File: src/rtl/reg_hazard_ctrl.sv
// Register-file hazard/forwarding controller: tracks outstanding long writes,
// stalls issue on RAW/WAW/capacity, drives bypass selects. Option: HAZARD_STATS_EN.
module reg_hazard_ctrl #(
    parameter int CNT_W   = 2,
    parameter int MAX_OUT = 4,
    parameter int STAT_W  = 32
) (
    input  logic              clk,
    input  logic              rst,
    input  logic              issue_valid,
    output logic              issue_ready,
    input  logic [4:0]        issue_rs1,
    input  logic [4:0]        issue_rs2,
    input  logic              issue_rs1_used,
    input  logic              issue_rs2_used,
    input  logic [4:0]        issue_rd,
    input  logic              issue_we,
    input  logic              issue_long,
    input  logic              wb_valid,
    input  logic [4:0]        wb_rd,
    output logic              fwd1,
    output logic              fwd2,
    output logic              pending_any,
    output logic              err,
    output logic [STAT_W-1:0] stall_cycles
);

    localparam int TOT_W = CNT_W + 5;
    localparam logic [CNT_W-1:0] PEND_MAX = '1;
    localparam logic [CNT_W-1:0] PEND_ONE = CNT_W'(1);

    logic [CNT_W-1:0] r_pend [32];
    logic [TOT_W-1:0] r_total;
    logic [4:0]       r_last_rd;
    logic             r_last_we;
    logic             r_err;

    logic [CNT_W-1:0] w_p1, w_p2, w_prd, w_pwb;
    logic             w_ret1, w_ret2, w_retd;
    logic             w_haz1, w_haz2, w_waw;
    logic             w_long_wr, w_full, w_ovf;
    logic             w_stall, w_accept;
    logic             w_inc, w_dec;
    logic [31:0]      w_inc_v, w_dec_v;

    assign w_p1  = r_pend[issue_rs1];
    assign w_p2  = r_pend[issue_rs2];
    assign w_prd = r_pend[issue_rd];
    assign w_pwb = r_pend[wb_rd];

    // Retire: the final outstanding write to that register lands this cycle
    assign w_ret1 = wb_valid & (wb_rd == issue_rs1) & (w_p1 == PEND_ONE);
    assign w_ret2 = wb_valid & (wb_rd == issue_rs2) & (w_p2 == PEND_ONE);
    assign w_retd = wb_valid & (wb_rd == issue_rd) & (w_prd == PEND_ONE);

    assign w_haz1 = issue_rs1_used & (issue_rs1 != 5'd0)
                  & (w_p1 != '0) & ~w_ret1;
    assign w_haz2 = issue_rs2_used & (issue_rs2 != 5'd0)
                  & (w_p2 != '0) & ~w_ret2;
    assign w_waw  = issue_we & (issue_rd != 5'd0)
                  & (w_prd != '0) & ~w_retd;

    assign w_long_wr = issue_long & issue_we & (issue_rd != 5'd0);
    assign w_full    = w_long_wr & (r_total == TOT_W'(MAX_OUT)) & ~wb_valid;
    assign w_ovf     = w_long_wr & (w_prd == PEND_MAX)
                     & ~(wb_valid & (wb_rd == issue_rd));

    assign w_stall = issue_valid
                   & (w_haz1 | w_haz2 | w_waw | w_full | w_ovf);

    assign issue_ready = ~w_stall;
    assign w_accept    = issue_valid & issue_ready;

    assign w_inc = w_accept & w_long_wr;
    assign w_dec = wb_valid & (wb_rd != 5'd0) & (w_pwb != '0);

    assign w_inc_v = w_inc ? (32'd1 << issue_rd) : 32'd0;
    assign w_dec_v = w_dec ? (32'd1 << wb_rd) : 32'd0;

    assign fwd1 = issue_rs1_used & (issue_rs1 != 5'd0)
                & (w_ret1 | (r_last_we & (r_last_rd == issue_rs1)
                             & (w_p1 == '0)));
    assign fwd2 = issue_rs2_used & (issue_rs2 != 5'd0)
                & (w_ret2 | (r_last_we & (r_last_rd == issue_rs2)
                             & (w_p2 == '0)));

    assign pending_any = (r_total != '0);
    assign err         = r_err;

    // Entry 0 is held at zero so x0 never looks pending
    always_ff @(posedge clk or posedge rst) begin
        if (rst) begin
            for (int i = 0; i < 32; i++) r_pend[i] <= '0;
        end else begin
            for (int i = 1; i < 32; i++) begin
                if (w_inc_v[i] & ~w_dec_v[i])
                    r_pend[i] <= r_pend[i] + PEND_ONE;
                else if (w_dec_v[i] & ~w_inc_v[i])
                    r_pend[i] <= r_pend[i] - PEND_ONE;
            end
        end
    end

    always_ff @(posedge clk or posedge rst) begin
        if (rst) begin
            r_total <= '0;
        end else if (w_inc & ~w_dec) begin
            r_total <= r_total + TOT_W'(1);
        end else if (w_dec & ~w_inc) begin
            r_total <= r_total - TOT_W'(1);
        end
    end

    always_ff @(posedge clk or posedge rst) begin
        if (rst) begin
            r_last_rd <= 5'd0;
            r_last_we <= 1'b0;
        end else if (w_accept & ~issue_long) begin
            r_last_rd <= issue_rd;
            r_last_we <= issue_we & (issue_rd != 5'd0);
        end else begin
            r_last_we <= 1'b0;
        end
    end

    always_ff @(posedge clk or posedge rst) begin
        if (rst) begin
            r_err <= 1'b0;
        end else if (wb_valid & ~w_dec) begin
            r_err <= 1'b1;
        end
    end

`ifdef HAZARD_STATS_EN
    logic [STAT_W-1:0] r_stall;

    always_ff @(posedge clk or posedge rst) begin
        if (rst) begin
            r_stall <= '0;
        end else if (w_stall & ~(&r_stall)) begin
            r_stall <= r_stall + STAT_W'(1);
        end
    end

    assign stall_cycles = r_stall;
`else
    assign stall_cycles = '0;
`endif

endmodule

File: config.mk
export PLATFORM = ihp-sg13g2
export DESIGN_NAME = reg_hazard_ctrl
export DESIGN_NICKNAME = d
export VERILOG_FILES = /design/src/rtl/reg_hazard_ctrl.sv
export SDC_FILE = /design/constraint.sdc
export NUM_CORES = 1
export LEC_CHECK = 0
export BUFFER_PORTS_ARGS = -buffer_cell sg13g2_buf_1
export CAP_MARGIN = 25
export CORE_MARGIN = 17
export CORE_UTILIZATION = 62
export CTS_CLUSTER_DIAMETER = 100
export DETAILED_ROUTE_END_ITERATION = 8
export GPL_TIMING_DRIVEN = 0
export HOLD_SLACK_MARGIN = 0.05
export PLACE_DENSITY = 0.83
export SYNTH_ARGS = -nofsm -noshare
export SYNTH_HDL_FRONTEND = slang
export SYNTH_SLANG_ARGS = --single-unit
export TNS_END_PERCENT = 1
File: constraint.sdc
create_clock -name clk -period 3.18 [get_ports clk]
set_input_delay 0.477 -clock clk [delete_from_list [all_inputs] [get_ports clk]]
set_output_delay 0.477 -clock clk [all_outputs]
set_load 0.02 [all_outputs]
Word-level counts from Yosys, hierarchy flattened
Cells that the tools add are included.
Operators by class
  $add $sub $neg: 64
  magnitude comparators: 4
  eq/ne operators: 10
  shifts and indexed selects: 2
  muxes and demuxes: 79
  bitwise logic cells: 179
  reduce and logical (&&, ||, !) cells: 43
Operator list (number)
  $mux W2: 70
  $and A1 B1 Y1: 98
  $reduce_bool A2 Y1: 36
  $not A1 Y1: 71
  $mux W32: 2
  $shl A1 B5 Y32 const A: 2
  $add A2 B1 Y2 const B: 31
  $sub A2 B1 Y2 const B: 31
  $bmux W2 S5: 4
  $eq A5 B5 Y1: 5
  $ge A6 B6 Y1 const B: 4
  $not A5 Y6: 4
  $reduce_bool A5 Y1: 4
  $mux W7: 2
  $add A7 B1 Y7 const B: 1
  $eq A7 B3 Y1 const B: 1
  $reduce_bool A7 Y1: 1
  $sub A7 B1 Y7 const B: 1
  $eq A2 B1 Y1 const B: 3
  $or A1 B1 Y1: 6
  $logic_not A2 Y1: 2
  $eq A2 B2 Y1 const B: 1
  $mux W1: 1
Storage, ports and cells
  register bits: 76
  output and inout bits: 37
  logic and storage cells: 416

Logic depth before layout (Yosys ltp)
Gate-level depths: netlist of the first run.
  depth in word-level cells: 21
  mapped depth: 14
  mapped depth without buffers: 9

Least setup slack after synthesis of the first run
Ideal clock, no wire load.
  kind: input-to-output
  start: input issue_rd[1]
  end: output issue_ready
  arrival time: 1815 ps
  data required time: 2703 ps
  slack: 888 ps
  cell stages on the path: 10
  buffers on the path: 4
  path through: buf_2 > buf_4 > buf_2 > mux4_1 > a221oi_1 > a221oi_1 > nor3_2 > buf_4 > and2_1 > a21o_1
On the way
  cells in the longest elaborated chain, start to end: 13
  elaborated cells on any way between the ends: 26
RTL lines
  start, declared: RTL line 16  | input logic [4:0] issue_rd,
  $not A5 Y6 (implied by the code): RTL line 48  | assign w_prd = r_pend[issue_rd];
  $bmux W2 S5: RTL line 48
  $mux W2 (implied by the code) (2 in series): RTL line 48
  $eq A2 B1 Y1: RTL line 54  | assign w_retd = wb_valid & (wb_rd == issue_rd) & (w_prd == PEND_ONE);
  $and A1 B1 Y1: RTL line 54
  $not A1 Y1: RTL line 61  | & (w_prd != '0) & ~w_retd;
  $and A1 B1 Y1: RTL line 61
  $or A1 B1 Y1 (2 in series): RTL line 69  | & (w_haz1 | w_haz2 | w_waw | w_full | w_ovf);
  $or A1 B1 Y1 *: RTL line 69
  $and A1 B1 Y1 *: RTL line 69
  $not A1 Y1 *: RTL line 71  | assign issue_ready = ~w_stall;
  end, declared: RTL line 11  | output logic issue_ready,
Every way passes the cells marked *; elsewhere a longest branch is shown, timed or not. The select of a mux whose other input is x is not followed.

Worst setup path in the final report of the first run
  start: input issue_rd[0]
  end: output issue_ready
Same word-level chain as after synthesis.

==> results of run 1 <==
cell type report:
class | instances | area share, %
Buffer | 140 | 9.76
Clock buffer | 17 | 5.40
Clock inverter | 4 | 0.157
Inverter | 35 | 1.39
Multi-Input combinational cell | 578 | 51.4
Sequential cell | 76 | 26.8
Tie cell | 32 | 1.67
Timing Repair Buffer | 64 | 3.37
cells by family after synthesis:
family,count (synthesis)
simple gates,353
buf+inv,175
mux,86
compound gates,85
flops,76
xor+xnor,54
other cells,1
placed cells by master, fill, tap and decap left out, types with 2 or more instances in the layout:
master	instances
sg13g2_a21o_1	5
sg13g2_a21oi_1	10
sg13g2_a221oi_1	11
sg13g2_a22oi_1	8
sg13g2_and2_1	15
sg13g2_and3_1	8
sg13g2_and4_1	4
sg13g2_buf_1	159
sg13g2_buf_16	18
sg13g2_buf_2	20
sg13g2_buf_4	16
sg13g2_buf_8	8
sg13g2_dfrbpq_1	76
sg13g2_inv_1	38
sg13g2_mux2_1	51
sg13g2_mux4_1	35
sg13g2_nand2_1	42
sg13g2_nand2b_1	29
sg13g2_nand3_1	28
sg13g2_nand3b_1	9
sg13g2_nand4_1	16
sg13g2_nor2_1	66
sg13g2_nor2b_1	36
sg13g2_nor2b_2	2
sg13g2_nor3_1	45
sg13g2_nor4_1	14
sg13g2_o21ai_1	51
sg13g2_or2_1	23
sg13g2_or3_1	8
sg13g2_or4_1	6
sg13g2_tielo	32
sg13g2_xnor2_1	19
sg13g2_xor2_1	35
path summary, 6_finish.rpt:
kind,from,to,slack (ns),cells after the start
hold / removal,r_total[6],r_total[6],0.28,1
hold reg to reg,r_total[6],r_total[6],0.28,1
min in group asynchronous,rst,r_pend[47],0.68,3
setup / recovery,issue_rd[0],issue_ready,0.05,14
max in group asynchronous,rst,r_pend[0],1.93,5
setup reg to reg,r_pend[34],r_pend[61],0.67,12
per-layer routing:
layer	up-vias	wire, um
Metal3	632	14000
Metal1	3099	-
Metal4	44	4160
Metal5	-	395
Metal2	3224	14300
per-stage QoR:
stage               power, uW  instance area [sq um]  std cells
CTS                      4030                  13900        946
detailed placement       2930                  13100        925
floorplan                2630                  12600        861
global route             4210                  13900        946
finish                   4070                  13900        946
global placement         2860                  12700        873
registers in the layout (all words and copies together), names as in the netlist:
name	cells
r_pend	62
r_last_rd	5
r_last_we	1
r_total	7
err	1
report_power, final:
group | internal [uW] | switching, uW | total (uW)
sequential | 1660 | 106 | 1760
combinational | 553 | 661 | 1210
clock | 756 | 339 | 1100
==> results, run 1 <==
- The final reports fail on fanout limit.
- The data arrival time at the worst-slack endpoint is approximately 2.7 ns.
- No sink is reached through more buffers than the 2 on the longest clock path.
- Setup violations remaining at the end of the flow were counted as 0.
- STA classifies the critical path endpoint as a primary output.
- The number of buffers inserted for hold repair after clock tree synthesis is 0.
- The number of setup buffers added after CTS is 0.
- The number of search-and-repair iterations in the first detailed-routing pass is 4.
- At the end of routability-driven placement, the weighted congestion stood at roughly 0.62.
- Clock-pin slew was measured on the worst setup and hold paths at about 0.03 ns.
- 0 antenna diodes ended up in the layout.
- The number of max-slew violations in the final report is 0.
- The critical path goes through buf_1 > buf_2 > buf_1 > buf_2 > buf_1 > buf_2 > buf_1 > a221oi_1 > a221oi_1 > nor3_2 > buf_4 > and2_1 > a21o_1 > buf_1.
- The sink count of the clock tree is 76.
- The maximum fanout along the worst path is 8.
- The actual slew at the worst max-slew pin is 0.398 ns.
- Buffers placed on the I/O ports in this run total 12.
- Measured on the finished design, the core utilization comes to 72.3%.
- The total area inside the core boundary comes to about 19000 sq um.
- For this run, design rule violations remaining after detail routing come to 0.
- Entering global routing, the biggest net connects 17 pins.
- The number of hold-slack violations in the final timing report is 0.
- The gate count after technology mapping is 830.
- The time the worst path needs with I/O delays and setup is roughly 3.1 ns.
- The critical path contains buffers and inverters numbering 9 combined.
- The per-cell via count in the routed design is about 7.4.
- Power spread over the standard cell area amounts to between 200 and 300 nW/um^2.
- In this run, synthesis produced a sequential element count of 76.
- The xor and xnor fraction of the mapped netlist area is 6.31%.
- Of the post-synthesis cell area, the part taken by muxes is between 10% and 20%.
- The tool flagged a number of max-cap violations equal to 0.
- sg13g2_dfrbpq_1 takes more of the synthesized area than any other cell.
- The final route contains 6999 vias.
- Ranked by instance count, the synthesized netlist is headed by sg13g2_buf_1, sg13g2_dfrbpq_1, sg13g2_nor2_1.
- Summing all flip-flop and latch instances after layout gives about 3700 sq um.
- Global routing consumed, on the Metal4 layer, under 10% of the routing resources.
- The overall die area is roughly 31000 sq um.
- The peak ir drop on the vdd network is 2.14 mV.
- The post-synthesis sequential area ratio is between 20 and 30%.
- Summing all multi-input logic gate instances after layout gives ~7100 sq um.
- The worst pin sits at a relative slew slack of between 80% and 90%.
- The die width is about 180 um.
- The floorplan has 36 rows.
- The worst hold path belongs to the class reg2reg.
- The H-tree was split into 4 levels.
- The DRC marker count from the first detailed-route iteration is 680.
- Static timing analysis puts the maximum clock frequency at 320 MHz.
- The initial antenna violation count is 0.
- Relative to the synthesized area, the layout overhead comes to 11.8%.
- The first-pass GRT wire length is 48900 um.
- At the later pin of the worst-skew pair, clock insertion delay measures 0.30 ns.
- The routed wire length per instance is approximately 35 um.
- The worst setup path is of the in2out kind.
- On the final layout, the worst clock skew is 0.00645 ns.
- The run finished, with violations left.
- STA classifies the critical path startpoint as an input port.
- The synthesized netlist devotes about 7.0% of its cell area to compound gates.
- The max-fanout violation count is 1.
- Setup total negative slack on the finished layout was measured at 0 ns.
- The synthesized design devotes to its leading area cell type between 20 and 30% of total area.
- For this configuration, the core starts out at a cell density of 64.7%.
- The post-route fraction of the period consumed by the critical path is a little over nine tenths.
- The wire-length estimate of the detail-placed layout is between 20000 and 30000 um.
- The number of distinct library cells after synthesis is 36.
- The most used flip-flop cell after synthesis is sg13g2_dfrbpq_1.
- In the global route stage, Metal2 resource usage came out at between 30% and 40%.
- The most prevalent standard cell on the critical path is sg13g2_buf_1.
- TritonCTS created 17 clock buffers.
- The global-route congestion overflow total is 0.
- The standby leakage power is between 0.4 and 0.5 uW.
- The clock tree root buffer cell is sg13g2_buf_8.
- The synthesized netlist devotes a little over a quarter of its cell area to simple gates.
- Before CTS, the worst setup slack after placement is -0.0495 ns.
- The layer flagged by global routing as most heavily used is Metal2.
- The cell family contributing the most delay on the critical path is buffers and inverters.
- The number of warnings issued by yosys is 1.
- In the post-synthesis netlist, the cell with the most instances is sg13g2_buf_1.
- Once the clock tree was built, the resizer swapped 0 gates to a different size.
- For this design, the slowest cell found on the critical path is sg13g2_buf_1.
- Yosys attributes the largest share of cell area to sg13g2_dfrbpq_1, sg13g2_mux4_1, sg13g2_mux2_1.
- The remaining antenna violation count is 0.
- The post-synthesis area per instance is between 10 and 15 sq um.
- The fraction of final layout cells sized beyond drive strength 1 is 7.08%.
- The CTS tree is done.
- The number of global-route vias before repair is approximately 6600.
- In the global route stage, Metal3 resource usage came out at approximately 22%.
- After synthesis the cells add up to 12400 sq um.
- The die is ~180 um tall.
- The total I/O pin count is 65.
- After synthesis, the largest family of logic cells by area is simple AND/OR/NAND/NOR gates.
- Counting the fill cells in the layout gives 898.
- The worst hold margin is about 0.28 ns.
- Setup repair after global routing left no endpoint under its margin.
- At the worst endpoint, the required time is 2.70 ns.
- The worst path meets setup with 0.0506 ns of slack.
- The routed design has approximately 33000 um of wire.
- The total routing resource utilization after global routing is 14.3%.
- In this design, the stage delay of the slowest critical-path cell is between 0.2 and 0.3 ns.
- The number of well-tap cells placed is 0.
- In the final design database the tool counted roughly 970 nets.
(Power assumes the default switching activity.)
==> inputs of run 2 (changes only) <==
Settings changed: ABC_CLOCK_PERIOD_IN_PS from default to 3180, CORE_MARGIN 17 to 24.
==> results, run 2 (synthesized netlist as in run 1, its figures left out) <==
- The flow ran to the end, but the final reports show violations.
- The final reports fail on fanout limit.
- For the worst setup path, the data required time is 3.34 ns.
- For this design, the CTS-stage hold fixing added 0 buffers.
- The CTS buffer count is 17.
- The data arrival time at the worst-slack endpoint is roughly 3.2 ns.
- The max-fanout violation count is 1.
- The clock arrives with 0.00524 ns of skew.
- The design draws 4070 uW.
- The leading cell type in the layout, fill and taps excluded is sg13g2_buf_1.
- The post-route fraction of the period consumed by the critical path is a little over nine tenths.
- The initial utilization of the core area, before any placement, comes to between 60 and 70%.
- The repair_antennas step left the layout with diodes totalling 0.
- The routed wire length per instance is around 35 um.
- The worst setup path is captured at a flop.
- The fill cell total of the finished layout is 869.
- The placement row count is 36.
- The floorplan step set the die height to between 150 and 200 um.
- The per-cell via count in the routed design is approximately 7.2.
- The via total after detailed routing is about 6800.
- The number of well-tap cells placed is 0.
- The die width is approximately 190 um.
- The summed negative setup slack over all endpoints is 0 ns.
- The count of buffers added on input and output ports is 12.
- The cell sitting at the root of the clock tree is a sg13g2_buf_8.
- In the layout the commonest cells are sg13g2_buf_1, sg13g2_dfrbpq_1, sg13g2_nor2_1.
- The DRC marker count from the first detailed-route iteration is about 670.
- Counting along the longest clock path gives a buffer depth of 2.
- The Metal3 demand-to-capacity share in global routing is between 10% and 20%.
- The register with the most flip-flops in the layout has 62 of them.
- In the global route stage, overall resource usage came out at 12.1%.
- The slowest stage of the critical path belongs to the cell sg13g2_nand4_1.
- Setup repair after global routing left no endpoint under its margin.
- The number of setup buffers added after CTS is 0.
- The ratio of total power to cell area is 293 nW/um^2.
- The detail route stage leaves a number of antenna-violating nets equal to 0.
- After global routing, the most crowded layer is Metal2.
- The initial antenna violation count is 0.
- Across the run, the number of max-cap violations was 0.
- The number of search-and-repair iterations in the first detailed-routing pass is 5.
- The Metal4 usage in global routing is between 1.5 and 2%.
- Counting every sink on the clock net gives 76.
- The signal on the critical path passes through buf_8 > buf_1 > buf_4 > buf_1 > mux4_1 > o21ai_1 > nand4_1 > a221oi_1 > buf_4 > buf_1 > nand3_1 > buf_4 > or4_1 > a221oi_1.
- The number of gates given a new drive strength after cts is 0.
- Detailed routing placed a total of about 14000 um of wire on Metal3.
- In the routed design, unresolved DRC markers number 0.
- The worst setup path is of the in2reg kind.
- The fraction of final layout cells sized beyond drive strength 1 is ~7.2%.
- The total I/O pin count is 65.
- The core region is ~19000 sq um.
- The final instance count without filler cells is roughly 950.
- The actual slew at the worst max-slew pin is approximately 0.46 ns.
- The global-route Metal2 utilization is 28.8%.
- The maximum fanout along the worst path is 8.
- Including well taps, the total number of placed cells is between 900 and 1000.
- The highest clock rate is 325 MHz.
- Counting flops per register, the top entry is r_pend.
- The wire length after detailed routing is approximately 33000 um.
- The first-pass GRT wire length is approximately 50000 um.
- The instance area at placement is 13100 sq um.
- The detailed router put a total of ~14000 um of wire on Metal2.
- STA classifies the critical path startpoint as an input port.
- Setup violations remaining at the end of the flow were counted as 0.
- The die covers about 36000 sq um.
- The time the worst path needs with I/O delays and setup is 3.08 ns.
- The clock latency at the later pin of the worst-skew pair is 0.30 ns.
- The area added between synthesis and finish is 11.9%.
- In this run the static leakage power is between 0.4 and 0.5 uW.
- The min-delay analysis places its worst path in the category reg2reg.
- The number of nets in the final layout is 972.
- The number of max-slew violations in the final report is 0.
- The total overflow left after global routing is 0.
- The peak ir drop on the vdd network is between 15 and 20 mV.
- The largest registers in the layout are r_pend x62, r_total x7, r_last_rd x5.
- In this run the number of H-tree levels came out at 4.
- The total length of routed Metal4 wires is just under 4000 um.
- Entering global routing, the biggest net connects 17 pins.
- Once layout is done, the placed cells without fillers occupy between 10000 and 15000 sq um.
- The final RePlAce weighted congestion is around 0.58.
- The worst-case headroom to the max-slew limit is approximately four fifths.
- The clock transition time at the flip-flop clock pins of the worst setup and hold paths is 0.03 ns.
- The CTS tree is done.
- The largest single stage delay on the critical path is between 0.3 and 0.4 ns.
- The HPWL after detailed placement is roughly 26000 um.
- The number of hold-slack violations in the final timing report is 0.
- The number of global-route vias before repair is around 6500.
- The worst hold margin is roughly 0.28 ns.
-- run 2: worst paths after layout --
kind                         startpoint  cells past startpoint      endpoint  slack, ns
max reg2reg                   r_pend[6]                     12    r_pend[61]       0.65
min in group asynchronous           rst                      3  r_last_rd[1]       0.57
min reg2reg                         err                      1           err       0.28
max in group asynchronous           rst                      6    r_pend[48]       1.82
max                        issue_rs2[0]                     14    r_pend[61]       0.10
min                                 err                      1           err       0.28
-- run 2: area by class of cell --
cell class | count | area, sq um | share of cell area (%)
buffer | 140 | 1360 | 9.76
clock buffer | 17 | 749 | 5.39
clock inverter | 4 | 21.8 | 0.157
inverter | 35 | 192 | 1.38
multi-input combinational | 578 | 7150 | 51.5
sequential | 76 | 3720 | 26.8
tie | 32 | 232 | 1.67
timing repair buffer | 64 | 468 | 3.37
-- run 2: through the flow --
step	setup WS (ns)	utilization (%)
2_1_floorplan	0.888	-
3_3_place_gp	0.526	66.3
3_5_place_dp	-0.0968	68.3
4_1_cts	0.0129	72.3
5_1_grt	0.00799	72.3
6_report	0.100	72.3
-- run 2: critical path: cells and delay by family --
| family | cells | cell delay, ns |
|---|---|---|
| AO/OA/AOI/OAI | 3 | 0.54 |
| buffers and inverters | 7 | 1.29 |
| multiplexers | 1 | 0.28 |
| AND/OR/NAND/NOR | 3 | 0.67 |
-- run 2: power breakdown --
part	switching [uW]	internal [uW]
logic	661	553
registers	104	1660
clock network	341	756
total	1110	2960
-- run 2: routing by layer --
layer | vias up | share of wire [%]
Metal1 | 3099 | -
Metal2 | 3147 | 44
Metal3 | 544 | 44
Metal4 | 41 | 12
Metal5 | - | 1.0
==> inputs of run 3 (changes only) <==
Settings changed: ABC_AREA from default to 1.
==> results, run 3 <==
- The data arrival time at the worst-slack endpoint is about 3.2 ns.
- Summing the sequential cell areas from Yosys gives roughly 30% of the chip area.
- For this run, the post-layout net count is approximately 1200.
- Of the total power, the share spent switching nets is just under 30%.
- The share of total power dissipated in combinational logic is between 20% and 30%.
- The combined area of all synthesized cells is between 10000 and 15000 sq um.
- For the worst-skew pair, the clock arrives at the later sink with an insertion delay of about 0.30 ns.
- Dividing the detail-routed wire length by the instance count gives a little over 30 um.
- The number of global-route vias before repair is between 7000 and 8000.
- Walking the worst path, the cells encountered are buf_1 > buf_2 > buf_1 > inv_1 > buf_1 > nand4_1 > nand3_1 > and3_1 > nor2_1 > inv_1 > nor2_1 > nand2_1 > nor3_1 > xnor2_1 > xnor2_1.
- In this run, distinct cell masters in the synthesized netlist total 34.
- The standby leakage power is 0.410 uW.
- The first-pass GRT wire length is roughly 53000 um.
- The cell family contributing the most delay on the critical path is simple AND/OR/NAND/NOR gates.
- The total routing resource utilization after global routing is between 10% and 20%.
- The via total after detailed routing is slightly below 8000.
- Internal power comes to 2770 uW.
- By area the synthesized netlist is led by sg13g2_dfrbpq_1, sg13g2_nand2_1, sg13g2_xnor2_1.
- Before CTS, the worst setup slack after placement is -0.323 ns.
- The number of search-and-repair iterations in the first detailed-routing pass is 5.
- The total I/O pin count is 65.
- The worst setup path is captured at a flop.
- Across all setup checks in the final design, the least slack found is between 0.15 and 0.2 ns.
- The floorplan die height is between 150 and 200 um.
- Counting along the longest clock path gives a buffer depth of 2.
- The flip-flop count of the largest register, all copies and words added is a little over 60.
- The detailed-route DRC error count is 0.
- The time the worst path needs with I/O delays and setup is between 3 and 4 ns.
- For the worst setup path, the data required time is ~3.4 ns.
- Total power for the finished layout comes to roughly 4000 uW.
- Of the total power, the clock network draws roughly 28%.
- The congestion estimate from routability-driven global placement came to between 0.5 and 0.6.
- Counting flops per register, the top entry is r_pend.
- Among the stages of the critical path, the cell type that occurs most often is sg13g2_buf_1.
- The most common cell in the synthesized netlist is sg13g2_nand2_1.
- Setup violations remaining at the end of the flow were counted as 0.
- During placement, the flow inserted port buffers numbering 15.
- The fraction of final layout cells sized beyond drive strength 1 is 10.5%.
- The number of max-slew violations in the final report is 0.
- The wire length after detailed routing is 35500 um.
- The max-fanout violation count is 1.
- The count of nets left with antenna violations once routing finished came out at 0.
- The H-tree was split into 4 levels.
- The floorplan has 36 rows.
- The filler cells instantiated in the layout total just under 1000.
- The maximum fanout along the worst path is 8.
- The register-to-register path setup slack is around 0.68 ns.
- The HPWL after detailed placement is 28200 um.
- The tree is rooted in a sg13g2_buf_8.
- The number of max-cap violations is 0.
- The summed negative setup slack over all endpoints is 0 ns.
- The synthesis-stage register bit count is 76.
- The overall die area is about 36000 sq um.
- Derived from the worst setup path, the maximum achievable clock frequency is between 300 and 400 MHz.
- The final instance count without filler cells is 1160.
- At the pin with the least slew margin, the transition time is roughly 0.64 ns.
- The DRC marker count from the first detailed-route iteration is approximately 860.
- Leaving out fill and tap cells, the most frequent cells in the layout are sg13g2_nand2_1, sg13g2_buf_1, sg13g2_nor2_1.
- Dividing total power by cell area gives a power density of ~280 nW/um^2.
- The number of buffers inserted for hold repair after clock tree synthesis is 0.
- Entering global routing, the biggest net connects 17 pins.
- The share of total power dissipated in sequential elements is 47.1%.
- Summed over all layers, the global routing overflow is 0.
- The leading cell type in the layout, fill and taps excluded is sg13g2_nand2_1.
- The placed cell count is 1135.
- The biggest area consumer among synthesized cells is sg13g2_dfrbpq_1.
- The clock transition time at the flip-flop clock pins of the worst setup and hold paths is about 0.030 ns.
- Averaged over all synthesized cells, the footprint is approximately 12 sq um.
- The per-cell via count in the routed design is slightly below 7.
- 0 antenna diodes ended up in the layout.
- The initial utilization of the core area, before any placement, comes to 64.6%.
- The die width is ~190 um.
- The most frequently used flop master after synthesis is sg13g2_dfrbpq_1.
- The area growth from synthesis to layout is 12.4%.
- In the final layout, the registers with the most flip-flops are r_pend x62, r_total x7, r_last_rd x5.
- The initial antenna violation count is 0.
- The worst-case headroom to the max-slew limit is 74.3%.
- The number of hold-slack violations in the final timing report is 0.
- The top cell type's share of synthesized area is 29.9%.
- The number of warnings issued by yosys is 1.
- The sink count of the clock tree is between 70 and 80.
- The flow ran to the end, but the final reports show violations.
- In this run the worst hold path is classified as reg2reg.
- The number of well-tap cells placed is 0.
- Between clock sinks in the finished design, the worst skew comes to roughly 0.0035 ns.
- The gate count after technology mapping is 1035.
- The peak per-stage delay on the critical path is around 0.26 ns.
- The final reports fail on fanout limit.
- The buffer and inverter count on the worst path is 6.
- On the final layout, the worst hold slack is roughly 0.29 ns.
- STA classifies the critical path startpoint as an input port.
- The switching power is around 1100 uW.
- Counting instances in the post-synthesis netlist gives the leading cell types as sg13g2_nand2_1, sg13g2_nor2_1, sg13g2_inv_1.
- The setup path with the least slack is of type in2reg.
- Across the VDD grid, the largest voltage drop is between 10 and 15 mV.
- The critical path's slowest cell is sg13g2_nand2_1.
- The CTS buffer count is 17.
- The placeable core region is ~19000 sq um.
- The post-route fraction of the period consumed by the critical path is roughly 95%.
- Setup repair after global routing left no endpoint under its margin.
- The CTS tree is done.
run 3: cell count changes after synthesis, moves of 24 or more:
cell             before  now
sg13g2_nand3_1       28   82
sg13g2_buf_1         97   46
sg13g2_nand2b_1      29    5
sg13g2_a21oi_1       10   56
sg13g2_a22oi_1        8   43
sg13g2_mux2_1        51    0
sg13g2_nand2_2        0   25
sg13g2_mux4_1        35    0
sg13g2_xor2_1        35   11
sg13g2_xnor2_1       19   68
sg13g2_nor2b_1       36   11
sg13g2_inv_1         34   90
sg13g2_nor2_1        66  102
sg13g2_nand2_1       42  204
run 3: worst paths after layout:
path	end	cells past startpoint	startpoint
min in group asynchronous	r_last_rd[4]	3	rst
min	err	1	err
max	r_pend[54]	15	wb_rd[2]
min reg2reg	err	1	err
max reg2reg	r_pend[18]	19	r_pend[30]
max in group asynchronous	r_total[3]	5	rst
run 3: kinds of logic (layout without fill, tap and decap cells):
| logic type | Yosys count | in the layout | synth area share, % |
|---|---|---|---|
| DFF | 76 | 76 | 29.9 |
| other | 1 | 32 | 0.0583 |
| AOI/OAI and AO/OA | 148 | 148 | 11.6 |
| xor gates and xnor gates | 79 | 79 | 9.22 |
| and+or+nand+nor | 550 | 550 | 37.0 |
| buffers and inverters | 181 | 275 | 12.1 |
run 3: power by group through the flow:
stage,logic (uW),registers [uW],clock network [uW]
global route,1080,1860,1130
global placement,899,1850,0
CTS,948,1830,1090
floorplan,713,1790,0
finish,981,1840,1080
detailed placement,937,1840,0
run 3: per-layer routing:
layer | GRT usage (%) | vias up | routed length (um)
Metal4 | 2.13 | 94 | 4920
Metal1 | - | 3639 | -
Metal5 | 0.388 | - | 893
Metal2 | 29.5 | 3414 | 13700
Metal3 | 21.7 | 666 | 15900
run 3: worst reg2reg max path: stages, from the launching register on:
cell,delay [ns]
sg13g2_dfrbpq_1,0.22
sg13g2_inv_1,0.11
sg13g2_nor3_1,0.13
sg13g2_nor2_1,0.07
sg13g2_nand2_1,0.06
sg13g2_nand2_1,0.07
sg13g2_nand3_1,0.07
sg13g2_nor2_2,0.04
sg13g2_nor2_2,0.05
sg13g2_nand3_1,0.12
sg13g2_nand2_2,0.06
sg13g2_nand2_2,0.09
sg13g2_nor3_2,0.15
sg13g2_nand2_2,0.13
sg13g2_nor2_2,0.15
sg13g2_buf_2,0.16
sg13g2_buf_1,0.21
sg13g2_nand2_1,0.20
sg13g2_xnor2_1,0.16
sg13g2_xnor2_1,0.11
run 3: area by class of cell:
type	instances	area, sq um	area share [%]
Timing Repair Buffer	73	541	3.87
Tie cell	32	232	1.66
Buffer	79	878	6.28
Inverter	102	633	4.53
Multi-Input combinational cell	777	7200	51.5
Clock buffer	17	749	5.36
Clock inverter	4	21.8	0.156
Sequential cell	76	3720	26.6
run 3: repair_timing:
action	4_1_cts	5_1_grt
endpoints found under the setup margin	1	25
endpoints found under the hold margin	0	0
resized for setup	1	6
setup buffers	0	4
pin swaps	0	1
run 3: per-stage QoR:
stage | cell area (sq um) | utilization (%)
final | 14000 | 72.6
after floorplan | 12700 | -
after global placement | 12800 | 66.3
after detailed placement | 13200 | 68.3
after global routing | 14000 | 72.6
after CTS | 13900 | 72.3
